This design was run with modified .lib files in place of the original ASAP7 PDK's. Gate delays, capacitances and power were changed (see the excerpt below), so these are not the results of the original ASAP7. The PDK's .lef, .gds and wire RC files are unchanged.

==> src/rtl/correlation_accumulator.sv <==
// Window accumulator for correlation_cell products: sums I^2 and T[k]*I over WINDOW_PIXELS beats.
// Optional macro CORR_BEST_MATCH_EN adds best_idx (argmax of T_x_I_sum, ties to lowest index).
module correlation_accumulator #(
  parameter int PIXEL_SIZE    = 8,
  parameter int NUM_TEMPLATES = 10,
  parameter int WINDOW_PIXELS = 64,
  localparam int PW           = 2 * PIXEL_SIZE,
  localparam int ACC_W        = PW + $clog2(WINDOW_PIXELS)
) (
  input  logic                             CLK,
  input  logic                             RST_N,
  input  logic                             in_valid,
  output logic                             in_ready,
  input  logic [PW-1:0]                    I_square_in,
  input  logic [NUM_TEMPLATES*PW-1:0]      T_x_I_in,
  output logic                             out_valid,
  input  logic                             out_ready,
  output logic [ACC_W-1:0]                 I_square_sum,
  output logic [NUM_TEMPLATES*ACC_W-1:0]   T_x_I_sum
`ifdef CORR_BEST_MATCH_EN
  ,
  output logic [$clog2(NUM_TEMPLATES)-1:0] best_idx
`endif
);

  localparam int CNT_W = $clog2(WINDOW_PIXELS);
  localparam logic [CNT_W-1:0] LAST = CNT_W'(WINDOW_PIXELS - 1);

  typedef enum logic {ACCUM, FULL} state_t;

  state_t           state;
  logic [CNT_W-1:0] cnt;
  logic [ACC_W-1:0] acc_isq;
  logic [ACC_W-1:0] acc_txi [NUM_TEMPLATES];
  logic [ACC_W-1:0] nxt_isq;
  logic [ACC_W-1:0] nxt_txi [NUM_TEMPLATES];
  logic             last_beat;
  logic             accept;
  logic             drain;

  // Only the closing beat of a window has to wait for a held result to drain.
  assign last_beat = (cnt == LAST);
  assign in_ready  = !(state == FULL && !out_ready && last_beat);
  assign accept    = in_valid && in_ready;
  assign drain     = (state == FULL) && out_ready;
  assign out_valid = (state == FULL);

  always_comb begin
    nxt_isq = acc_isq + ACC_W'(I_square_in);
    for (int unsigned k = 0; k < NUM_TEMPLATES; k++) begin
      nxt_txi[k] = acc_txi[k] + ACC_W'(T_x_I_in[k*PW +: PW]);
    end
  end

`ifdef CORR_BEST_MATCH_EN
  localparam int IDX_W = $clog2(NUM_TEMPLATES);

  logic [IDX_W-1:0] nxt_best;
  logic [ACC_W-1:0] best_val;

  // Strict greater-than keeps the lowest index on ties.
  always_comb begin
    nxt_best = '0;
    best_val = nxt_txi[0];
    for (int unsigned k = 1; k < NUM_TEMPLATES; k++) begin
      if (nxt_txi[k] > best_val) begin
        best_val = nxt_txi[k];
        nxt_best = IDX_W'(k);
      end
    end
  end
`endif

  always_ff @(posedge CLK or negedge RST_N) begin
    if (!RST_N) begin
      state        <= ACCUM;
      cnt          <= '0;
      acc_isq      <= '0;
      I_square_sum <= '0;
      T_x_I_sum    <= '0;
      for (int unsigned k = 0; k < NUM_TEMPLATES; k++) begin
        acc_txi[k] <= '0;
      end
`ifdef CORR_BEST_MATCH_EN
      best_idx     <= '0;
`endif
    end else begin
      if (drain) begin
        state <= ACCUM;
      end
      // A window ending on the drain edge overrides the clear above.
      if (accept) begin
        if (last_beat) begin
          state        <= FULL;
          cnt          <= '0;
          acc_isq      <= '0;
          I_square_sum <= nxt_isq;
          for (int unsigned k = 0; k < NUM_TEMPLATES; k++) begin
            acc_txi[k]                   <= '0;
            T_x_I_sum[k*ACC_W +: ACC_W]  <= nxt_txi[k];
          end
`ifdef CORR_BEST_MATCH_EN
          best_idx     <= nxt_best;
`endif
        end else begin
          cnt     <= cnt + 1'b1;
          acc_isq <= nxt_isq;
          for (int unsigned k = 0; k < NUM_TEMPLATES; k++) begin
            acc_txi[k] <= nxt_txi[k];
          end
        end
      end
    end
  end

endmodule

==> config.mk <==
export PLATFORM = asap7
export DESIGN_NAME = correlation_accumulator
export DESIGN_NICKNAME = d
export VERILOG_FILES = /design/src/rtl/correlation_accumulator.sv
export SDC_FILE = /design/constraint.sdc
export NUM_CORES = 1
export LEC_CHECK = 0
export BC_NLDM_LIB_FILES = /design/modified/asap7sc7p5t_AO_RVT_FF_nldm_211120.lib /design/modified/asap7sc7p5t_INVBUF_RVT_FF_nldm_220122.lib /design/modified/asap7sc7p5t_OA_RVT_FF_nldm_211120.lib /design/modified/asap7sc7p5t_SIMPLE_RVT_FF_nldm_211120.lib /design/modified/asap7sc7p5t_SEQ_RVT_FF_nldm_220123.lib
export BUFFER_PORTS_ARGS = -buffer_cell BUFx2_ASAP7_75t_R
export CORE_UTILIZATION = 40
export CORNER = BC
export CTS_CLUSTER_SIZE = 8
export DETAILED_ROUTE_END_ITERATION = 7
export GPL_TIMING_DRIVEN = 0
export MAX_ROUTING_LAYER = M5
export PLACE_DENSITY_LB_ADDON = 0.1
export SYNTH_ARGS = -nofsm -noshare
export SYNTH_HDL_FRONTEND = slang
export SYNTH_SLANG_ARGS = --single-unit
==> constraint.sdc <==
# times in ps, capacitances in fF
create_clock -name CLK -period 360 [get_ports CLK]
set_clock_uncertainty 5 [all_clocks]
set_input_delay 18 -clock CLK [delete_from_list [all_inputs] [get_ports CLK]]
set_output_delay 18 -clock CLK [all_outputs]
set_load 0.5 [all_outputs]
==> asap7_excerpts/config.mk <==
# Some lines of asap7/config.mk
# The design's config.mk overrides what is set with ?=.
export DONT_USE_CELLS          = *x1p*_ASAP7* *xp*_ASAP7*
export DONT_USE_CELLS          += SDF* ICG*
export IO_PLACER_H             ?= M4
export IO_PLACER_V             ?= M5
export PLACE_DENSITY ?= 0.60
export MIN_ROUTING_LAYER       ?= M2
export MIN_CLK_ROUTING_LAYER   ?= M4
export MAX_ROUTING_LAYER       ?= M7
==> asap7_excerpts/tech.lef <==
# Some lines of asap7/lef/asap7_tech_1x_201209.lef
LAYER M1
  TYPE ROUTING ;
  DIRECTION VERTICAL ;
  PITCH 0.036 ;
  WIDTH 0.018 ;
END M1
LAYER M2
  TYPE ROUTING ;
  DIRECTION HORIZONTAL ;
  WIDTH 0.018 ;
  PITCH 0.045 0.036 ;
END M2
LAYER M3
  TYPE ROUTING ;
  DIRECTION VERTICAL ;
  PITCH 0.036 ;
  WIDTH 0.018 ;
END M3
LAYER M4
  TYPE ROUTING ;
  DIRECTION HORIZONTAL ;
  PITCH 0.048 ;
  WIDTH 0.024 ;
END M4
LAYER M5
  TYPE ROUTING ;
  DIRECTION VERTICAL ;
  PITCH 0.048 ;
  WIDTH 0.024 ;
END M5
LAYER M6
  TYPE ROUTING ;
  DIRECTION HORIZONTAL ;
  PITCH 0.064 ;
  WIDTH 0.032 ;
END M6
LAYER M7
  TYPE ROUTING ;
  DIRECTION VERTICAL ;
  PITCH 0.064 ;
  WIDTH 0.032 ;
  TYPE ROUTING ;
  DIRECTION VERTICAL ;
END M7
# Some lines of asap7/lef/asap7sc7p5t_28_R_1x_220121a.lef
SITE asap7sc7p5t
  CLASS CORE ;
  SIZE 0.054 BY 0.270 ;
END asap7sc7p5t
==> asap7_excerpts/setRC.tcl <==
# Some lines of asap7/setRC.tcl
# Resistance in kohm and capacitance in fF, per um of wire. Final timing uses extracted values instead.
set_layer_rc -layer M2 -resistance 4.62311E-02 -capacitance 1.84542E-01
set_layer_rc -layer M3 -resistance 3.63251E-02 -capacitance 1.53955E-01
set_layer_rc -layer M4 -resistance 2.03083E-02 -capacitance 1.89434E-01
set_layer_rc -layer M5 -resistance 1.93005E-02 -capacitance 1.71593E-01
set_layer_rc -layer M6 -resistance 1.18619E-02 -capacitance 1.76146E-01
set_layer_rc -layer M7 -resistance 1.25311E-02 -capacitance 1.47030E-01
set_wire_rc -signal -resistance 3.23151E-02 -capacitance 1.73323E-01
set_wire_rc -clock -resistance 5.13971E-02 -capacitance 1.44549E-01
==> asap7_excerpts/modified/cells.lib <==
/* modified .lib (not the original values) */
/* Excerpt of the modified library that the flow read. It holds, for a selection of cell families,
   the type with the most instances after synthesis of run 1. Some cells of the worst setup path
   after synthesis of run 1 are included. Delay tables are given for some arcs of that path, cut to
   the rows and columns near its slews and loads. Of an arc's conditions, only those that set its
   delay on the path are kept. The other tables are samples, cut to their first index points. Units
   and nominal conditions, the same in each file, are given once. Other cells, attributes and tables
   are omitted. */
/* /design/modified/asap7sc7p5t_AO_RVT_FF_nldm_211120.lib (modified) */
library (asap7sc7p5t_AO_RVT_FF_nldm_211120) {
  delay_model : table_lookup;
  capacitive_load_unit (1,ff);
  leakage_power_unit : "1pW";
  time_unit : "1ps";
  voltage_unit : "1V";
  input_threshold_pct_fall : 50;
  input_threshold_pct_rise : 50;
  nom_voltage : 0.77;
  output_threshold_pct_fall : 50;
  output_threshold_pct_rise : 50;
  slew_lower_threshold_pct_fall : 10;
  slew_lower_threshold_pct_rise : 10;
  slew_upper_threshold_pct_fall : 90;
  slew_upper_threshold_pct_rise : 90;
  lu_table_template (delay_template_7x7_x1) {
    variable_1 : input_net_transition;
    variable_2 : total_output_net_capacitance;
  }
  power_lut_template (power_template_7x7_x1) {
    variable_1 : input_transition_time;
    variable_2 : total_output_net_capacitance;
  }
  cell (AO21x1_ASAP7_75t_R) {
    area : 0.08748;
    leakage_power () {
      value : 40.1874;
    }
    pin (Y) {
      direction : output;
      function : "(A1 * A2) + (B)";
      max_capacitance : 46.08;
      timing () {
        related_pin : "A1";
        timing_sense : positive_unate;
        timing_type : combinational;
        cell_rise (delay_template_7x7_x1) {
          index_1 ("5, 10");
          index_2 ("0.72, 1.44, 2.88");
          values ( \
            "14.6435, 17.345, 22.1836", \
            "15.6862, 18.392, 23.2243" \
          );
        }
      }
      internal_power () {
        related_pin : "B";
        when : "(!A1 * !A2)";
        rise_power (power_template_7x7_x1) {
          index_1 ("5, 10, 20");
          index_2 ("0.72, 1.44, 2.88");
          values ( \
            "0.179371, 0.187809, 0.195127", \
            "0.170758, 0.177702, 0.185276", \
            "0.165715, 0.172009, 0.180009" \
          );
        }
      }
    }
    pin (A1) {
      direction : input;
      capacitance : 0.601408;
    }
    pin (A2) {
      direction : input;
      capacitance : 0.615148;
    }
    pin (B) {
      direction : input;
      capacitance : 0.615429;
    }
  }
}
/* /design/modified/asap7sc7p5t_INVBUF_RVT_FF_nldm_220122.lib (modified) */
library (asap7sc7p5t_INVBUF_RVT_FF_nldm_211120) {
  lu_table_template (delay_template_7x7_x1) {
    variable_1 : input_net_transition;
    variable_2 : total_output_net_capacitance;
  }
  cell (BUFx2_ASAP7_75t_R) {
    area : 0.0729;
    leakage_power () {
      value : 56.5361;
    }
    pin (Y) {
      direction : output;
      function : "A";
      max_capacitance : 92.16;
    }
    pin (A) {
      direction : input;
      capacitance : 0.398159;
    }
  }
  cell (BUFx4f_ASAP7_75t_R) {
    area : 0.11664;
    pin (Y) {
      direction : output;
      function : "A";
      max_capacitance : 184.32;
      timing () {
        related_pin : "A";
        timing_sense : positive_unate;
        timing_type : combinational;
        cell_fall (delay_template_7x7_x1) {
          index_1 ("5, 10, 20");
          index_2 ("5.76, 11.52");
          values ( \
            "18.6077, 23.2882", \
            "20.7053, 25.3771", \
            "24.4459, 29.1363" \
          );
        }
      }
    }
    pin (A) {
      direction : input;
      capacitance : 0.752065;
    }
  }
  cell (INVx1_ASAP7_75t_R) {
    area : 0.04374;
    leakage_power () {
      value : 18.9174;
    }
    pin (Y) {
      direction : output;
      function : "!A";
      max_capacitance : 46.08;
      timing () {
        related_pin : "A";
        timing_sense : negative_unate;
        timing_type : combinational;
        cell_rise (delay_template_7x7_x1) {
          index_1 ("5, 10");
          index_2 ("0.72, 1.44, 2.88");
          values ( \
            "6.53804, 9.02404, 13.892", \
            "8.3986, 11.141, 15.987" \
          );
        }
      }
    }
    pin (A) {
      direction : input;
      capacitance : 0.594833;
    }
  }
}
/* /design/modified/asap7sc7p5t_OA_RVT_FF_nldm_211120.lib (modified) */
library (asap7sc7p5t_OA_RVT_FF_nldm_211120) {
  lu_table_template (delay_template_7x7_x1) {
    variable_1 : input_net_transition;
    variable_2 : total_output_net_capacitance;
  }
  cell (OA21x2_ASAP7_75t_R) {
    area : 0.10206;
    leakage_power () {
      value : 48.5411;
    }
    pin (Y) {
      direction : output;
      function : "(A1 * B) + (A2 * B)";
      max_capacitance : 92.16;
      timing () {
        related_pin : "B";
        timing_sense : positive_unate;
        timing_type : combinational;
        when : "(A1 * !A2)";
        cell_rise (delay_template_7x7_x1) {
          index_1 ("20, 40, 80");
          index_2 ("1.44, 2.88");
          values ( \
            "32.5624, 36.941", \
            "37.3464, 41.8392", \
            "44.2317, 48.815" \
          );
        }
      }
    }
    pin (A1) {
      direction : input;
      capacitance : 0.408116;
    }
    pin (A2) {
      direction : input;
      capacitance : 0.428003;
    }
    pin (B) {
      direction : input;
      capacitance : 0.419972;
    }
  }
}
/* /design/modified/asap7sc7p5t_SIMPLE_RVT_FF_nldm_211120.lib (modified) */
library (asap7sc7p5t_SIMPLE_RVT_FF_nldm_250407) {
  lu_table_template (delay_template_7x7) {
    variable_1 : input_net_transition;
    variable_2 : total_output_net_capacitance;
  }
  power_lut_template (power_template_7x7) {
    variable_1 : input_transition_time;
    variable_2 : total_output_net_capacitance;
  }
  cell (AND2x2_ASAP7_75t_R) {
    area : 0.08748;
    cell_leakage_power : 58.4893;
    leakage_power () {
      value : 58.4893;
    }
    pin (Y) {
      direction : output;
      function : "(A * B)";
      max_capacitance : 92.16;
      timing () {
        related_pin : "A";
        timing_sense : positive_unate;
        timing_type : combinational;
        cell_rise (delay_template_7x7) {
          index_1 ("5, 10");
          index_2 ("1.44, 2.88");
          values ( \
            "18.4713, 21.6342", \
            "19.7043, 22.8641" \
          );
        }
      }
    }
    pin (A) {
      direction : input;
      capacitance : 0.571182;
    }
    pin (B) {
      direction : input;
      capacitance : 0.582781;
    }
  }
  cell (MAJx2_ASAP7_75t_R) {
    area : 0.13122;
    cell_leakage_power : 56.9247;
    leakage_power () {
      value : 56.9247;
    }
    pin (Y) {
      direction : output;
      function : "(A * B) + (A * C) + (B * C)";
      max_capacitance : 92.16;
      timing () {
        related_pin : "A";
        timing_sense : positive_unate;
        timing_type : combinational;
        cell_rise (delay_template_7x7) {
          index_1 ("5, 10");
          index_2 ("1.44, 2.88");
          values ( \
            "17.918, 20.6902", \
            "19.4753, 22.2432" \
          );
        }
      }
    }
    pin (A) {
      direction : input;
      capacitance : 0.501668;
    }
    pin (B) {
      direction : input;
      capacitance : 0.950532;
    }
    pin (C) {
      direction : input;
      capacitance : 0.818566;
    }
  }
  cell (NAND2x1_ASAP7_75t_R) {
    area : 0.08748;
    cell_leakage_power : 59.1485;
    leakage_power () {
      value : 59.1485;
    }
    pin (Y) {
      direction : output;
      function : "(!A) + (!B)";
      max_capacitance : 46.08;
    }
    pin (A) {
      direction : input;
      capacitance : 0.927923;
    }
    pin (B) {
      direction : input;
      capacitance : 0.929273;
    }
  }
  cell (NAND2x2_ASAP7_75t_R) {
    area : 0.1458;
    pin (Y) {
      direction : output;
      function : "(!A) + (!B)";
      max_capacitance : 92.16;
      timing () {
        related_pin : "B";
        timing_sense : negative_unate;
        timing_type : combinational;
        cell_rise (delay_template_7x7) {
          index_1 ("5, 10, 20, 40");
          index_2 ("2.88, 5.76, 11.52");
          values ( \
            "14.5211, 21.3849, 34.6886", \
            "17.2721, 24.1686, 37.561", \
            "22.2995, 29.959, 43.3956", \
            "29.4172, 39.4711, 55.2197" \
          );
        }
      }
    }
    pin (A) {
      direction : input;
      capacitance : 1.80522;
    }
    pin (B) {
      direction : input;
      capacitance : 1.91071;
    }
  }
  cell (NOR2x1_ASAP7_75t_R) {
    area : 0.08748;
    cell_leakage_power : 20.6428;
    leakage_power () {
      value : 20.6428;
    }
    pin (Y) {
      direction : output;
      function : "(!A * !B)";
      max_capacitance : 46.08;
    }
    pin (A) {
      direction : input;
      capacitance : 0.958707;
    }
    pin (B) {
      direction : input;
      capacitance : 0.971687;
    }
  }
  cell (NOR3x1_ASAP7_75t_R) {
    area : 0.16038;
    pin (Y) {
      direction : output;
      function : "(!A * !B * !C)";
      max_capacitance : 46.08;
      timing () {
        related_pin : "C";
        timing_sense : negative_unate;
        timing_type : combinational;
        cell_fall (delay_template_7x7) {
          index_1 ("20, 40");
          index_2 ("0.72, 1.44");
          values ( \
            "22.263, 25.4994", \
            "29.1512, 33.263" \
          );
        }
      }
    }
    pin (A) {
      direction : input;
      capacitance : 1.263;
    }
    pin (B) {
      direction : input;
      capacitance : 1.22891;
    }
    pin (C) {
      direction : input;
      capacitance : 1.19434;
    }
  }
  cell (OR2x2_ASAP7_75t_R) {
    area : 0.08748;
    cell_leakage_power : 54.4675;
    leakage_power () {
      value : 54.4675;
    }
    pin (Y) {
      direction : output;
      function : "(A) + (B)";
      max_capacitance : 92.16;
    }
    pin (A) {
      direction : input;
      capacitance : 0.424848;
    }
    pin (B) {
      direction : input;
      capacitance : 0.423311;
    }
  }
  cell (OR5x1_ASAP7_75t_R) {
    area : 0.11664;
    pin (Y) {
      direction : output;
      function : "(A) + (B) + (C) + (D) + (E)";
      max_capacitance : 46.08;
      timing () {
        related_pin : "C";
        timing_sense : positive_unate;
        timing_type : combinational;
        cell_fall (delay_template_7x7) {
          index_1 ("20, 40, 80");
          index_2 ("1.44, 2.88");
          values ( \
            "57.3959, 65.6862", \
            "62.7423, 71.0921", \
            "70.8022, 79.4421" \
          );
        }
      }
    }
    pin (A) {
      direction : input;
      capacitance : 0.419832;
    }
    pin (B) {
      direction : input;
      capacitance : 0.386634;
    }
    pin (C) {
      direction : input;
      capacitance : 0.385151;
    }
    pin (D) {
      direction : input;
      capacitance : 0.385451;
    }
    pin (E) {
      direction : input;
      capacitance : 0.41562;
    }
  }
  cell (TIEHIx1_ASAP7_75t_R) {
    area : 0.04374;
    cell_leakage_power : 0.475665;
    leakage_power () {
      value : 0.475665;
    }
    pin (H) {
      direction : output;
      function : "1";
    }
  }
  cell (XNOR2x2_ASAP7_75t_R) {
    area : 0.16038;
    cell_leakage_power : 75.6389;
    leakage_power () {
      value : 75.6389;
    }
    pin (Y) {
      direction : output;
      function : "(A * B) + (!A * !B)";
      max_capacitance : 92.16;
      timing () {
        related_pin : "A";
        timing_sense : non_unate;
        timing_type : combinational;
        cell_rise (delay_template_7x7) {
          index_1 ("5, 10");
          index_2 ("1.44, 2.88");
          values ( \
            "20.7353, 23.0027", \
            "21.8907, 24.1635" \
          );
        }
      }
      internal_power () {
        related_pin : "B";
        rise_power (power_template_7x7) {
          index_1 ("5, 10");
          index_2 ("1.44, 2.88, 5.76");
          values ( \
            "1.65283, 1.67891, 1.70105", \
            "1.63704, 1.66156, 1.68505" \
          );
        }
      }
    }
    pin (A) {
      direction : input;
      capacitance : 1.10388;
    }
    pin (B) {
      direction : input;
      capacitance : 1.03463;
    }
  }
}
/* /design/modified/asap7sc7p5t_SEQ_RVT_FF_nldm_220123.lib (modified) */
library (asap7sc7p5t_SEQ_RVT_FF_nldm_220123) {
  lu_table_template (delay_template_7x7) {
    variable_1 : input_net_transition;
    variable_2 : total_output_net_capacitance;
  }
  power_lut_template (passive_power_template_7x1) {
    variable_1 : input_transition_time;
  }
  cell (DFFASRHQNx1_ASAP7_75t_R) {
    area : 0.37908;
    leakage_power () {
      value : 137.283;
    }
    pin (QN) {
      direction : output;
      function : "IQN";
      max_capacitance : 46.08;
      timing () {
        related_pin : "CLK";
        timing_sense : non_unate;
        timing_type : rising_edge;
        cell_fall (delay_template_7x7) {
          index_1 ("5, 10");
          index_2 ("1.44, 2.88, 5.76");
          values ( \
            "41.2495, 47.6917, 57.5177", \
            "42.8175, 49.2604, 59.0834" \
          );
        }
      }
    }
    pin (CLK) {
      direction : input;
      capacitance : 0.357238;
      internal_power () {
        when : "(!D * !RESETN * !SETN * !QN)";
        rise_power (passive_power_template_7x1) {
          index_1 ("5, 10");
          values ( \
            "0.511785, 0.50438" \
          );
        }
      }
    }
    pin (D) {
      direction : input;
      capacitance : 0.442635;
    }
    pin (RESETN) {
      direction : input;
      capacitance : 0.570065;
    }
    pin (SETN) {
      direction : input;
      capacitance : 0.826767;
    }
    ff (IQN,IQNN) {
      clear : "!SETN";
      clocked_on : "CLK";
      next_state : "!D";
      preset : "!RESETN";
    }
  }
}
Results with the modified .lib:
* Word level (Yosys, flattened, before mapping) *
Index checks and enable logic that the tools add are counted.

cells by class
  $add $sub $neg = 12
  multipliers = 0
  divide/modulo/power cells = 0
  order comparisons = 0
  equality and inequality tests = 1
  shift operators = 0
  multiplexer cells = 6
  bitwise operators = 0
  reductions and logical operators = 7

operator list
  cell                                          number
  adder 22 x 16 -> 22 bit                       11
  two-way mux 220 bit                           1
  two-way mux 22 bit                            1
  adder 6 x 1 -> 6 bit (second input constant)  1
  equality test 6 bit (second input constant)   1
  two-way mux 6 bit                             1
  logical AND 1 bit                             4
  two-way mux 1 bit                             3
  zero test 1 bit                               2
  AND reduction 2 bit                           1

word-level totals
  flip-flop bits (word level) = 491
  latch bits = 0
  memory bits (writable) = 0
  bits in read-only memories = 0
  input bits = 180
  logic and storage cells = 41
  memories kept = 0

* Depth between registers and ports, before layout *
Gate-level depths: netlist of run 1.

  depth in word-level cells = 6
  mapped depth = 13

* Worst setup path after synthesis of run 1 *
Ideal clock, no wire load.

  kind = flip-flop to flip-flop
  from = register cnt[2]
  to = register T_x_I_sum[1]
  arrival time = 381.9 ps
  required time = 340.1 ps
  setup slack = -41.8 ps
  stages on the path, launching flop included = 13
  buffers on the path = 5
  cell sequence = DFFASRHQNx1 > OR5x1 > OR2x2 > BUFx3 > OR3x1 > BUFx3 > NAND2x2 > NOR3x1 > BUFx3 > BUFx4f > NAND2x1 > OA21x2 > BUFx2

on the way
  cells in the longest elaborated chain, start to end = 5

ends and longest elaborated chain
  element                        line  RTL
  start, declared                32    logic [CNT_W-1:0] cnt;
  start signal, assigned         106   cnt <= cnt + 1'b1;
  equality test 6 bit            42    assign last_beat = (cnt == LAST);
  logical AND 1 bit              43    assign in_ready = !(state == FULL && !out_ready && last_beat);
  zero test 1 bit                43
  net in_ready                   13    output logic in_ready,
  logical AND 1 bit              44    assign accept = in_valid && in_ready;
  AND reduction 2 bit (no line)  -
  end signal, assigned by index  100   T_x_I_sum[k*ACC_W +: ACC_W] <= nxt_txi[k];
  end, declared                  19    output logic [NUM_TEMPLATES*ACC_W-1:0] T_x_I_sum

The timed path passes the listed nets, and every way through them passes these cells.
A chain may end at the register's enable or synchronous reset.

* Final worst setup path of run 1 *
  from = register cnt[2]
  to = register T_x_I_sum[20]

on the way
  cells in the longest elaborated chain, start to end = 5

ends and longest elaborated chain
  element                            line
  equality test 6 bit (*)            42
  logical AND 1 bit                  43
  zero test 1 bit                    43
  logical AND 1 bit                  44
  AND reduction 2 bit (no line) (*)  -

Mark *: on every way between the ends. The rest lies on a longest branch, timed or not.

* Use of the excerpt's cells after synthesis of run 1 *
instances and area
  cell type                      number  area (um2)
  INVx1                          560     24.494
  DFFASRHQNx1                    491     186.128
  AO21x1                         406     35.517
  AND2x2                         379     33.155
  XNOR2x2                        346     55.491
  BUFx2                          284     20.704
  NAND2x1                        169     14.784
  OA21x2                         166     16.942
  OR2x2                          100     8.748
  MAJx2                          59      7.742
  NOR2x1                         56      4.899
  NOR3x1                         8       1.283
  OR5x1                          6       0.700
  BUFx4f                         3       0.350
  NAND2x2                        1       0.146
  TIEHIx1                        1       0.044
  types not in the excerpt (26)  969     120.300
  all cells                      4004    531.426

* Cell delays on the worst setup path before layout of run 1 *
Ideal clock, no wire load.

start of the path
  kind = flip-flop to flip-flop
  launch clock arrival = 0.0 ps

arcs
  cell type    pins       edges         input slew (ps)  fanout  load capacitance (fF)  arc delay (ps)  output arrival (ps)
  DFFASRHQNx1  CLK to QN  rise to fall  0.0              4       2.31                   43.6            43.6
  OR5x1        C to Y     fall to fall  24.2             4       2.51                   64.7            108.3
  OR2x2        B to Y     fall to fall  33.6             1       0.48                   35.7            144.0
  BUFx3        A to Y     fall to fall  10.3             9       4.38                   21.0            165.0
  OR3x1        C to Y     fall to fall  13.1             1       0.48                   32.7            197.7
  BUFx3        A to Y     fall to fall  12.1             3       2.99                   20.0            217.7
  NAND2x2      B to Y     fall to rise  10.5             7       3.68                   19.4            237.2
  NOR3x1       C to Y     rise to fall  33.1             3       1.25                   29.6            266.7
  BUFx3        A to Y     fall to fall  31.8             10      5.89                   30.0            296.7
  BUFx4f       A to Y     fall to fall  17.0             10      7.63                   24.8            321.5
  NAND2x1      B to Y     fall to rise  16.1             1       0.42                   14.0            335.5
  OA21x2       B to Y     rise to rise  24.6             1       0.40                   30.5            366.0
  BUFx2        A to Y     rise to rise  10.3             1       0.44                   15.9            381.9

at the end point
  arrival time = 381.9 ps
  required time = 340.1 ps
  setup slack = -41.8 ps

Results with the modified .lib:
==> qor.txt, run 1 <==
RSZ-0062 raised after global routing - true
Avg Inst Size Synth - 0.133 sq um
Layout Cells excl Fill - 5828
cell count after synthesis - 4004
Sink Count - 491
crit-path most repeated cell - BUFx6f
power per cell area - 31700 nW/um^2
f_max - 2370 MHz
largest net degree at the start of global routing - 110
ys async rst share - 100%
max incr delay on CP - 57 ps
number of synthesized register bits - 491
synth warn - 1
Slew HR - 26.2%
first-pass GRT wire length - 24200 um
CTS tree - done
routability cong. - 0.655
crit share post-route - 117%
failing checks - negative setup slack
nets - 5677
crit path capture type - flop
status - complete, but fails checks
post-synth cell types - 42
GRT Total Usage - 17.6%
CP startpoint - cnt[2]
accumulated negative setup slack - -17132 ps
leading cell types in the layout, fill and taps excluded - BUFx2 (955), INVx1 (559), DFFASRHQNx1 (491), TIEHIx1 (491), AO21x1 (399)
Post-Syn Area - 531 sq um
crit path cell chain - OR5x1, OR2x2, OR3x1, BUFx6f, NAND2x2, BUFx3, OR3x1, BUFx6f, BUFx12f, BUFx12f, BUFx6f, AND2x4, AO31x2
Avg WL per Cell - 2.94 um
Starting Density - 40.4%
final setup fails - 475
Clock Tree Buf Depth - 3
Crit-path slowest cell - OR5x1
worst reg2reg path depth - 13
Worst-path clk slew - 9 ps
top-area cell type share of the netlist area - 35.0%
Hold WC Path Type - in2reg
Final Max Tran Viols - 0
Levels on crit path - 13
reg2reg end - T_x_I_sum[20]
TritonCTS Buffers - 71
Setup crit start kind - flop
most common cell after layout, fill and taps aside - BUFx2
Worst-Margin Slew - 236 ps
TritonRoute pass-1 iters - 4
Placeable Area - 1320 sq um
VDD IR max - 0.0109 V
Critical Path AT - 489 ps
P_leak - 266 nW
Residual DRC - 0
Reg2Reg Launch Point - cnt[2]
Critical Path RT - 427 ps
Chip Height - 38.4 um
ANT nets after route - 0
Fillers - 7199
area leader, netlist - DFFASRHQNx1
crit path max fanout - 7
HPWL after DPL - 11800 um
fin worst setup slack - -62.0 ps
Sequential Area - 186 sq um
H-Tree Depth - 3
Hold Vio Cnt, Final - 0
share of layout cells above drive strength 1 - 48.9%
worst setup path endpoint - T_x_I_sum[20]
internal reg-to-reg setup slack - -62 ps
die area - 1480 sq um
prevailing post-synth register cell - DFFASRHQNx1
Max Cap Viol - 0
Seq/Total Area, Yosys - 35.0%
fin crit period - 422 ps
vias in the first global route - 38600
multi-input logic area - 306 sq um
Ports - 424
CP delay by family, top - simple AND/OR/NAND/NOR gates
initial DRC count - 870
placed instance count - 5230
Worst Setup Path Type - reg2reg
DIE WIDTH - 38.4 um
WP buf/inv - 6
ANT cells - 0
CTS root buf - BUFx8
Layout area overhead - 30.3%
Cell Rows - 134
top cells by area, synth - DFFASRHQNx1 (35%), XNOR2x2 (10%), AO21x1 (6.7%)
Worst-Skew Late Latency - 90 ps
global route overflow - 0
drt total wl - 17100 um
Vias/cell - 7.49
vias - 43600
IO Port Bufs - 395
## cell usage after synthesis, types with 13 or more instances
cell type    number
OA211x2          70
AO221x1          43
OAI21x1         131
BUFx2           284
NOR2x1           56
INVx1           560
AO31x2           18
OAI22x1          33
DFFASRHQNx1     491
AND3x1          153
NAND3x1          13
OA31x2           15
AO32x1          103
XOR2x2           69
AO22x1           69
NAND2x1         169
AOI21x1          31
AND4x1           40
OR3x1            53
AO21x1          406
MAJx2            59
AO211x2          16
XNOR2x2         346
AND2x2          379
OR2x2           100
BUFx3            46
OA21x2          166
## final cells by class
class | instances | area share [%]
Clock inverter | 2 | 0.0968
Timing Repair Buffer | 1005 | 13.1
Buffer | 252 | 4.33
Clock buffer | 77 | 3.38
Multi-Input combinational cell | 2614 | 44.2
Sequential cell | 491 | 26.9
Tie cell | 491 | 3.10
Tap cell | 336 | 1.41
Inverter | 560 | 3.54
## worst reg2reg max path, stage by stage (launching register included)
cell and delay, ps:
DFFASRHQNx1 42, OR5x1 57, OR2x2 40, OR3x1 40, BUFx6f 20, NAND2x2 26, BUFx3 25, OR3x1 19
BUFx6f 21, BUFx12f 23, BUFx12f 25, BUFx6f 25, AND2x4 16, AO31x2 20
## through the flow
stage	setup WS, ps	util, %	power [W]	hold WS (ps)	area, sq um
global placement	-354	45.6	0.0173	30.6	600
global route	-68.9	52.6	0.0225	0.784	693
detailed placement	-131	45.7	0.0172	23.2	602
floorplan	-24.9	-	0.0154	-4.24	562
finish	-62.0	52.6	0.0220	7.84	693
CTS	-64.8	52.1	0.0220	0.111	687
## repair_timing
item,in CTS,in global routing
hold endpoints to repair,541,3
setup endpoints to repair,492,491
resized for setup,436,153
setup buffers,81,59
pin swaps,151,84
cloned,39,7
hold buffers,425,3
## worst min path at each step
stage,startpoint,to,slack (ps),depth (start not counted)
detailed placement,RST_N,T_x_I_sum[155],23,1
CTS,T_x_I_in[52],acc_txi[136],0.1,6
floorplan,RST_N,I_square_sum[0],-4,0
global placement,out_ready,out_valid,31,2
finish,T_x_I_in[101],acc_txi[71],8,6
global route,T_x_I_in[101],acc_txi[71],0.8,6
## kinds of logic (layout without fill, tap and decap cells)
logic type / count (synthesis) / in the layout / synth area share, %
AOI/OAI and AO/OA: 1138 / 1138 / 24.3
buffers and inverters: 898 / 1896 / 9.47
adders and majority gates: 70 / 70 / 1.88
DFF: 491 / 491 / 35.0
and+or+nand+nor: 991 / 991 / 16.8
xor gates and xnor gates: 415 / 415 / 12.5
other: 1 / 491 / 0.00823
## sequential cells by signal, indices dropped and copies added, names as in the netlist
signal        flops
out_valid         1
T_x_I_sum       220
acc_isq          22
I_square_sum     22
cnt               6
acc_txi         220
## routing by layer
| metal | wire length, um | track usage, % | up-vias |
|---|---|---|---|
| M1 | - | - | 15700 |
| M2 | 6750 | 32.2 | 25000 |
| M3 | 8110 | 27.0 | 2528 |
| M4 | 1680 | 3.82 | 407 |
| M5 | 578 | 3.22 | 0 |
| M6 | 0 | - | 0 |
| M7 | 0 | - | - |
## where the power goes
group	internal (W)	switching [W]	total, W	leakage [nW]
Clock	0.00308	0.000768	0.00385	15.5
Combinational	0.00839	0.00418	0.0126	210
Sequential	0.00501	0.000528	0.00554	40.1
No activity file was read; power rests on OpenSTA's default activity.
==> run 2: changes to the inputs <==
- MAX_ROUTING_LAYER: M5 -> not set
Results with the modified .lib:
==> qor.txt, run 2 (synthesis results as in run 1) <==
Ports - 424 (unchanged)
CTS root buf - BUFx8
RSZ-0062 raised after global routing - true
failing checks - negative setup slack
TritonCTS Buffers - 71 (unchanged)
largest net degree at the start of global routing - 110 (unchanged)
HPWL after DPL - 11800 um (unchanged)
Worst-Margin Slew - 238 ps (+1.49 ps)
crit-path most repeated cell - BUFx12f
Layout area overhead - 29.4%
Residual DRC - 0 (unchanged)
Setup crit start kind - flop
routability cong. - 0.591 (-9.7%)
crit path capture type - flop
WHS - 9.92 ps (+2.08 ps)
initial DRC count - 883 (+1.5%)
max incr delay on CP - 57 ps (about the same)
power per cell area - 31800 nW/um^2 (+0.21%)
drt total wl - 17100 um (+0.15%)
Hold Vio Cnt, Final - 0 (unchanged)
Chip Height - 38.4 um (unchanged)
crit share post-route - 117% (-0.21 points)
Reg2Reg Launch Point - cnt[4]
Slew HR - 25.7% (-0.47 points)
Worst-path clk slew - 9 ps (about the same)
f_max - 2370 MHz (+0.18%)
Max Cap Viol - 0 (unchanged)
Critical Path RT - 425 ps (-2 ps)
reg2reg end - T_x_I_sum[32]
die area - 1480 sq um (unchanged)
nets - 5650 (-0.48%)
Final Max Tran Viols - 0 (unchanged)
Util after Layout - 52.2% (-0.36 points)
Placeable Area - 1320 sq um (unchanged)
Starting Density - 40.4% (unchanged)
Clock Tree Buf Depth - 3 (unchanged)
ANT nets after route - 0 (unchanged)
CP delay by family, top - simple AND/OR/NAND/NOR gates
crit path max fanout - 6 (-1)
leading cell types in the layout, fill and taps excluded - BUFx2 (956), INVx1 (559), DFFASRHQNx1 (491), TIEHIx1 (491), AO21x1 (402)
P_leak - 262 nW (-1.3%)
Avg WL per Cell - 2.95 um (+0.61%)
Cell Rows - 134 (unchanged)
fin worst setup slack - -61.2 ps (+0.739 ps)
CTS tree - done
crit path cell chain - OR5x1, OR2x2, OR3x1, BUFx6f, NAND2x2, BUFx3, OR3x1, BUFx6f, BUFx12f, BUFx12f, BUFx12f, AND2x4, AO21x1
Critical Path AT - 486 ps (-2 ps)
DP Area - 602 sq um (unchanged)
VDD IR max - 0.0110 V (+0.88%)
vias in the first global route - 38600 (-0.041%)
ANT cells - 0 (unchanged)
global route overflow - 0 (unchanged)
fin crit period - 421 ps (-0.739 ps)
worst reg2reg path depth - 13 (unchanged)
Worst Setup Path Type - reg2reg
fin area - 688 sq um (-0.69%)
vias - 43600 (-0.0046%)
TritonRoute pass-1 iters - 4 (unchanged)
GRT Total Usage - 13.5% (-4.1 points)
DIE WIDTH - 38.4 um (unchanged)
status - complete, but fails checks
H-Tree Depth - 3 (unchanged)
internal reg-to-reg setup slack - -61 ps (about the same)
Sink Count - 491 (unchanged)
IO Port Bufs - 395 (unchanged)
worst setup path endpoint - T_x_I_sum[32]
most common cell after layout, fill and taps aside - BUFx2
Levels on crit path - 13 (unchanged)
share of layout cells above drive strength 1 - 48.5% (-0.42 points)
first-pass GRT wire length - 24100 um (about the same)
Worst-Skew Late Latency - 90 ps (about the same)
Hold Path Origin - T_x_I_in[147]
Hold WC Path Type - in2reg
accumulated negative setup slack - -18491 ps (-1359 ps)
CP startpoint - cnt[4]
top flop regs - T_x_I_sum x220, acc_txi x220
Vias/cell - 7.52 (+0.46%)
Fillers - 7235 (+0.50%)
Crit-path slowest cell - OR5x1
final setup fails - 488 (+2.7%)
WP buf/inv - 6 (unchanged)
## run 2: cell types whose count changed in the layout (fill, tap and decap cells not counted), sizes merged
| cell | previous run | this run |
|---|---|---|
| BUF | 1334 | 1307 |
## run 2: report_power, final
part	total (W)	switching, W	internal [W]
Clock	0.00386	0.000771	0.00308
Combinational	0.0125	0.00415	0.00830
Sequential	0.00554	0.000528	0.00501
## run 2: worst reg2reg max path: cells and delay by family (launching register included)
kind                   cells  stage delay (ps)
DFF                        1               42
buffers and inverters      6              136
AOI/OAI and AO/OA          1               13
and+or+nand+nor            6              206
## run 2: worst min-delay path by stage
stage                 endpoint  cells past startpoint
6_report        T_x_I_sum[201]                      6
5_1_grt            acc_txi[46]                      6
4_1_cts        I_square_sum[1]                      6
3_5_place_dp    T_x_I_sum[155]                      1
3_3_place_gp         out_valid                      2
2_1_floorplan  I_square_sum[0]                      0
## run 2: stage by stage
step / instances / power (W) / worst slack [ps]
floorplan: 4494 / 0.0154 / -24.9
global placement: 5225 / 0.0173 / -354
detailed placement: 5230 / 0.0172 / -131
CTS: 5808 / 0.0219 / -64.4
global route: 5801 / 0.0224 / -67.8
finish: 5801 / 0.0219 / -61.2
## run 2: cell type report
type,instances,area [sq um],share of cell area (%)
well taps,336,9.80,1.42
clock buffers,77,23.4,3.40
inverters,560,24.5,3.56
flip-flops and latches,491,186,27.1
plain buffers,260,31.1,4.51
repair buffers,970,85.7,12.5
tie cells,491,21.5,3.12
multi-input cells,2614,305,44.4
clock inverters,2,0.671,0.0975
## run 2: what timing repair did
action                                  CTS  global route
hold buffers                            424             2
pin swaps                               129            83
endpoints found under the hold margin   539             2
gates cloned                             38             7
setup buffers                            69            38
gates resized for setup                 402           128
endpoints found under the setup margin  492           491
## run 2: metal layers
layer | share of wire (%) | wire length (um) | GRT usage, % | vias to the layer above
M1 | - | - | - | 15600
M2 | 39 | 6700 | 32.2 | 24900
M3 | 47 | 8110 | 27.0 | 2634
M4 | 10 | 1750 | 3.80 | 431
M5 | 3.3 | 572 | 3.20 | 2
M6 | 0 | 0 | 0 | 0
M7 | 0 | 0 | 0 | -
==> run 3: changes to the inputs <==
- PLACE_DENSITY: not set -> 0.6
- PLACE_DENSITY_LB_ADDON: 0.1 -> not set
- clock period: 360 -> 390 ps (I/O delays scaled with it)
Results with the modified .lib:
==> qor.txt, run 3 (synthesis results as in run 1) <==
CTS tree - done
Residual DRC - 0 (unchanged)
Cell Rows - 134 (unchanged)
Vias/cell - 7.54 (+0.21%)
Routed M3 length - 7930 um (-2.3%)
power per cell area - 29400 nW/um^2 (-7.6%)
WHS - 4.35 ps (-5.57 ps)
IO Port Bufs - 395 (unchanged)
Worst-Skew Late Latency - 91 ps (about the same)
Final Max Tran Viols - 0 (unchanged)
fin crit period - 419 ps (-2.69 ps)
DIE WIDTH - 38.4 um (unchanged)
final setup fails - 279 (-43%)
Chip Height - 38.4 um (unchanged)
Layout area overhead - 26.8%
VDD IR max - 0.00764 V (-30%)
crit share post-route - 107% (-9.7 points)
f_max - 2390 MHz (+0.64%)
Switching Power - 0.00498 W (-8.7%)
P_int - 0.0148 W (-9.7%)
status - complete, but fails checks
first-pass GRT wire length - 23500 um (-2.7%)
Comb pwr share - 56.4% (-0.6 points)
clock network power share - 17.8% (+0.2 points)
top flop regs - T_x_I_sum x220, acc_txi x220
GRT Total Usage - 13.1% (-0.42 points)
ANT cells - 0 (unchanged)
Setup crit start kind - flop
routability cong. - 0.586 (-0.98%)
crit path max fanout - 5 (-1)
Worst-Margin Slew - 268 ps (+30.3 ps)
RSZ-0062 raised after global routing - true
initial DRC count - 880 (-0.34%)
M2 wire length - 6490 um (-3.1%)
TritonCTS Buffers - 71 (unchanged)
TritonRoute pass-1 iters - 4 (unchanged)
Critical Path RT - 457 ps (+32 ps)
most common cell after layout, fill and taps aside - BUFx2
largest net degree at the start of global routing - 113 (+2.7%)
internal reg-to-reg setup slack - -29 ps (+33 ps)
Slew HR - 16.3% (-9.5 points)
Net Sw Frac - 25.2% (+0.21 points)
crit path capture type - flop
Clock Tree Buf Depth - 3 (unchanged)
Placeable Area - 1320 sq um (unchanged)
Worst-path clk slew - 10 ps (about the same)
Critical Path AT - 486 ps (about the same)
fin worst setup slack - -28.5 ps (+32.7 ps)
crit path cell chain - OR5x1, OR2x2, OR3x1, BUFx3, NAND2x2, BUFx6f, NOR3x2, BUFx6f, BUFx12f, BUFx12f, NAND2x2, OA21x2
WP buf/inv - 5 (-1)
leading cell types in the layout, fill and taps excluded - BUFx2 (951), INVx1 (559), DFFASRHQNx1 (491), TIEHIx1 (491), AO21x1 (402)
failing checks - negative setup slack
P_leak - 250 nW (-4.8%)
Worst Setup Path Type - reg2reg
accumulated negative setup slack - -4735 ps (+13756 ps)
vias in the first global route - 37700 (-2.3%)
HPWL after DPL - 11700 um (-1.0%)
share of layout cells above drive strength 1 - 48.0% (-0.51 points)
Pwr Total - 0.0198 W (-9.4%)
global route overflow - 0 (unchanged)
drt total wl - 16700 um (-2.7%)
die area - 1480 sq um (unchanged)
CTS root buf - BUFx8
post-place setup slack - -119 ps (+12.5 ps)
Avg WL per Cell - 2.89 um (-2.0%)
WL M4 - 1700 um (-2.9%)
ANT nets after route - 0 (unchanged)
Reg power frac - 25.8% (+0.4 points)
Hold WC Path Type - in2async
nets - 5606 (-0.78%)
Sink Count - 491 (unchanged)
Max Cap Viol - 0 (unchanged)
Crit-path slowest cell - OR5x1
max incr delay on CP - 57 ps (about the same)
CP delay by family, top - simple AND/OR/NAND/NOR gates
Starting Density - 40.4% (unchanged)
Util after Layout - 51.2% (-1.1 points)
Hold Vio Cnt, Final - 0 (unchanged)
vias - 43400 (-0.55%)
H-Tree Depth - 3 (unchanged)
Ports - 424 (unchanged)
==> run 3: final timing paths <==
check	start	endpoint	depth (start not counted)
hold / removal	RST_N	T_x_I_sum[31]	4
max in group asynchronous	RST_N	acc_txi[45]	7
min in group CLK	T_x_I_in[132]	acc_txi[26]	6
setup reg to reg	cnt[4]	T_x_I_sum[45]	12
hold reg to reg	acc_txi[45]	acc_txi[45]	1
setup / recovery	cnt[4]	T_x_I_sum[45]	12
==> run 3: power by group through the flow <==
stage	clock network, W	registers [W]	logic, W
finish	0.00351	0.00511	0.0112
global route	0.00362	0.00516	0.0115
CTS	0.00354	0.00511	0.0110
detailed placement	0	0.00515	0.0105
global placement	0	0.00523	0.0105
floorplan	0	0.00508	0.00891
==> run 3: what timing repair did <==
action | CTS | global route
pin swaps | 103 | 44
gates resized for setup | 332 | 172
hold buffers | 406 | 0
endpoints found under the hold margin | 558 | 0
setup endpoints to repair | 488 | 480
gates cloned | 20 | 7
setup buffers | 69 | 26
==> run 3: layer usage <==
layer | global-route usage [%] | share of wire [%]
M7 | 0 | 0
M6 | 0 | 0.0060
M4 | 3.80 | 10
M2 | 31.5 | 39
M3 | 26.0 | 48
M5 | 2.75 | 3.3
==> run 3: stage by stage <==
step	instances	instance area, sq um
final	5757	674
after global routing	5757	674
after CTS	5742	667
after detailed placement	5230	593
after global placement	5225	592
after floorplan	4494	553
==> run 3: area by class of cell <==
type                            instances  area (sq um)
Tie cell                              491          21.5
Buffer                                267          30.1
Multi-Input combinational cell       2614           300
Clock buffer                           76          23.1
Inverter                              560          24.5
Tap cell                              336          9.80
Sequential cell                       491           186
Timing Repair Buffer                  919          77.5
Clock inverter                          3         0.962
Fill cell                            7087           643
==> run 3: worst register-to-register path, stage delays in order (launching register included) <==
cell         delay [ps]
DFFASRHQNx1          41
OR5x1                57
OR2x2                41
OR3x1                39
BUFx3                22
NAND2x2              20
BUFx6f               22
NOR3x2               22
BUFx6f               26
BUFx12f              20
BUFx12f              18
NAND2x2              34
OA21x2               32
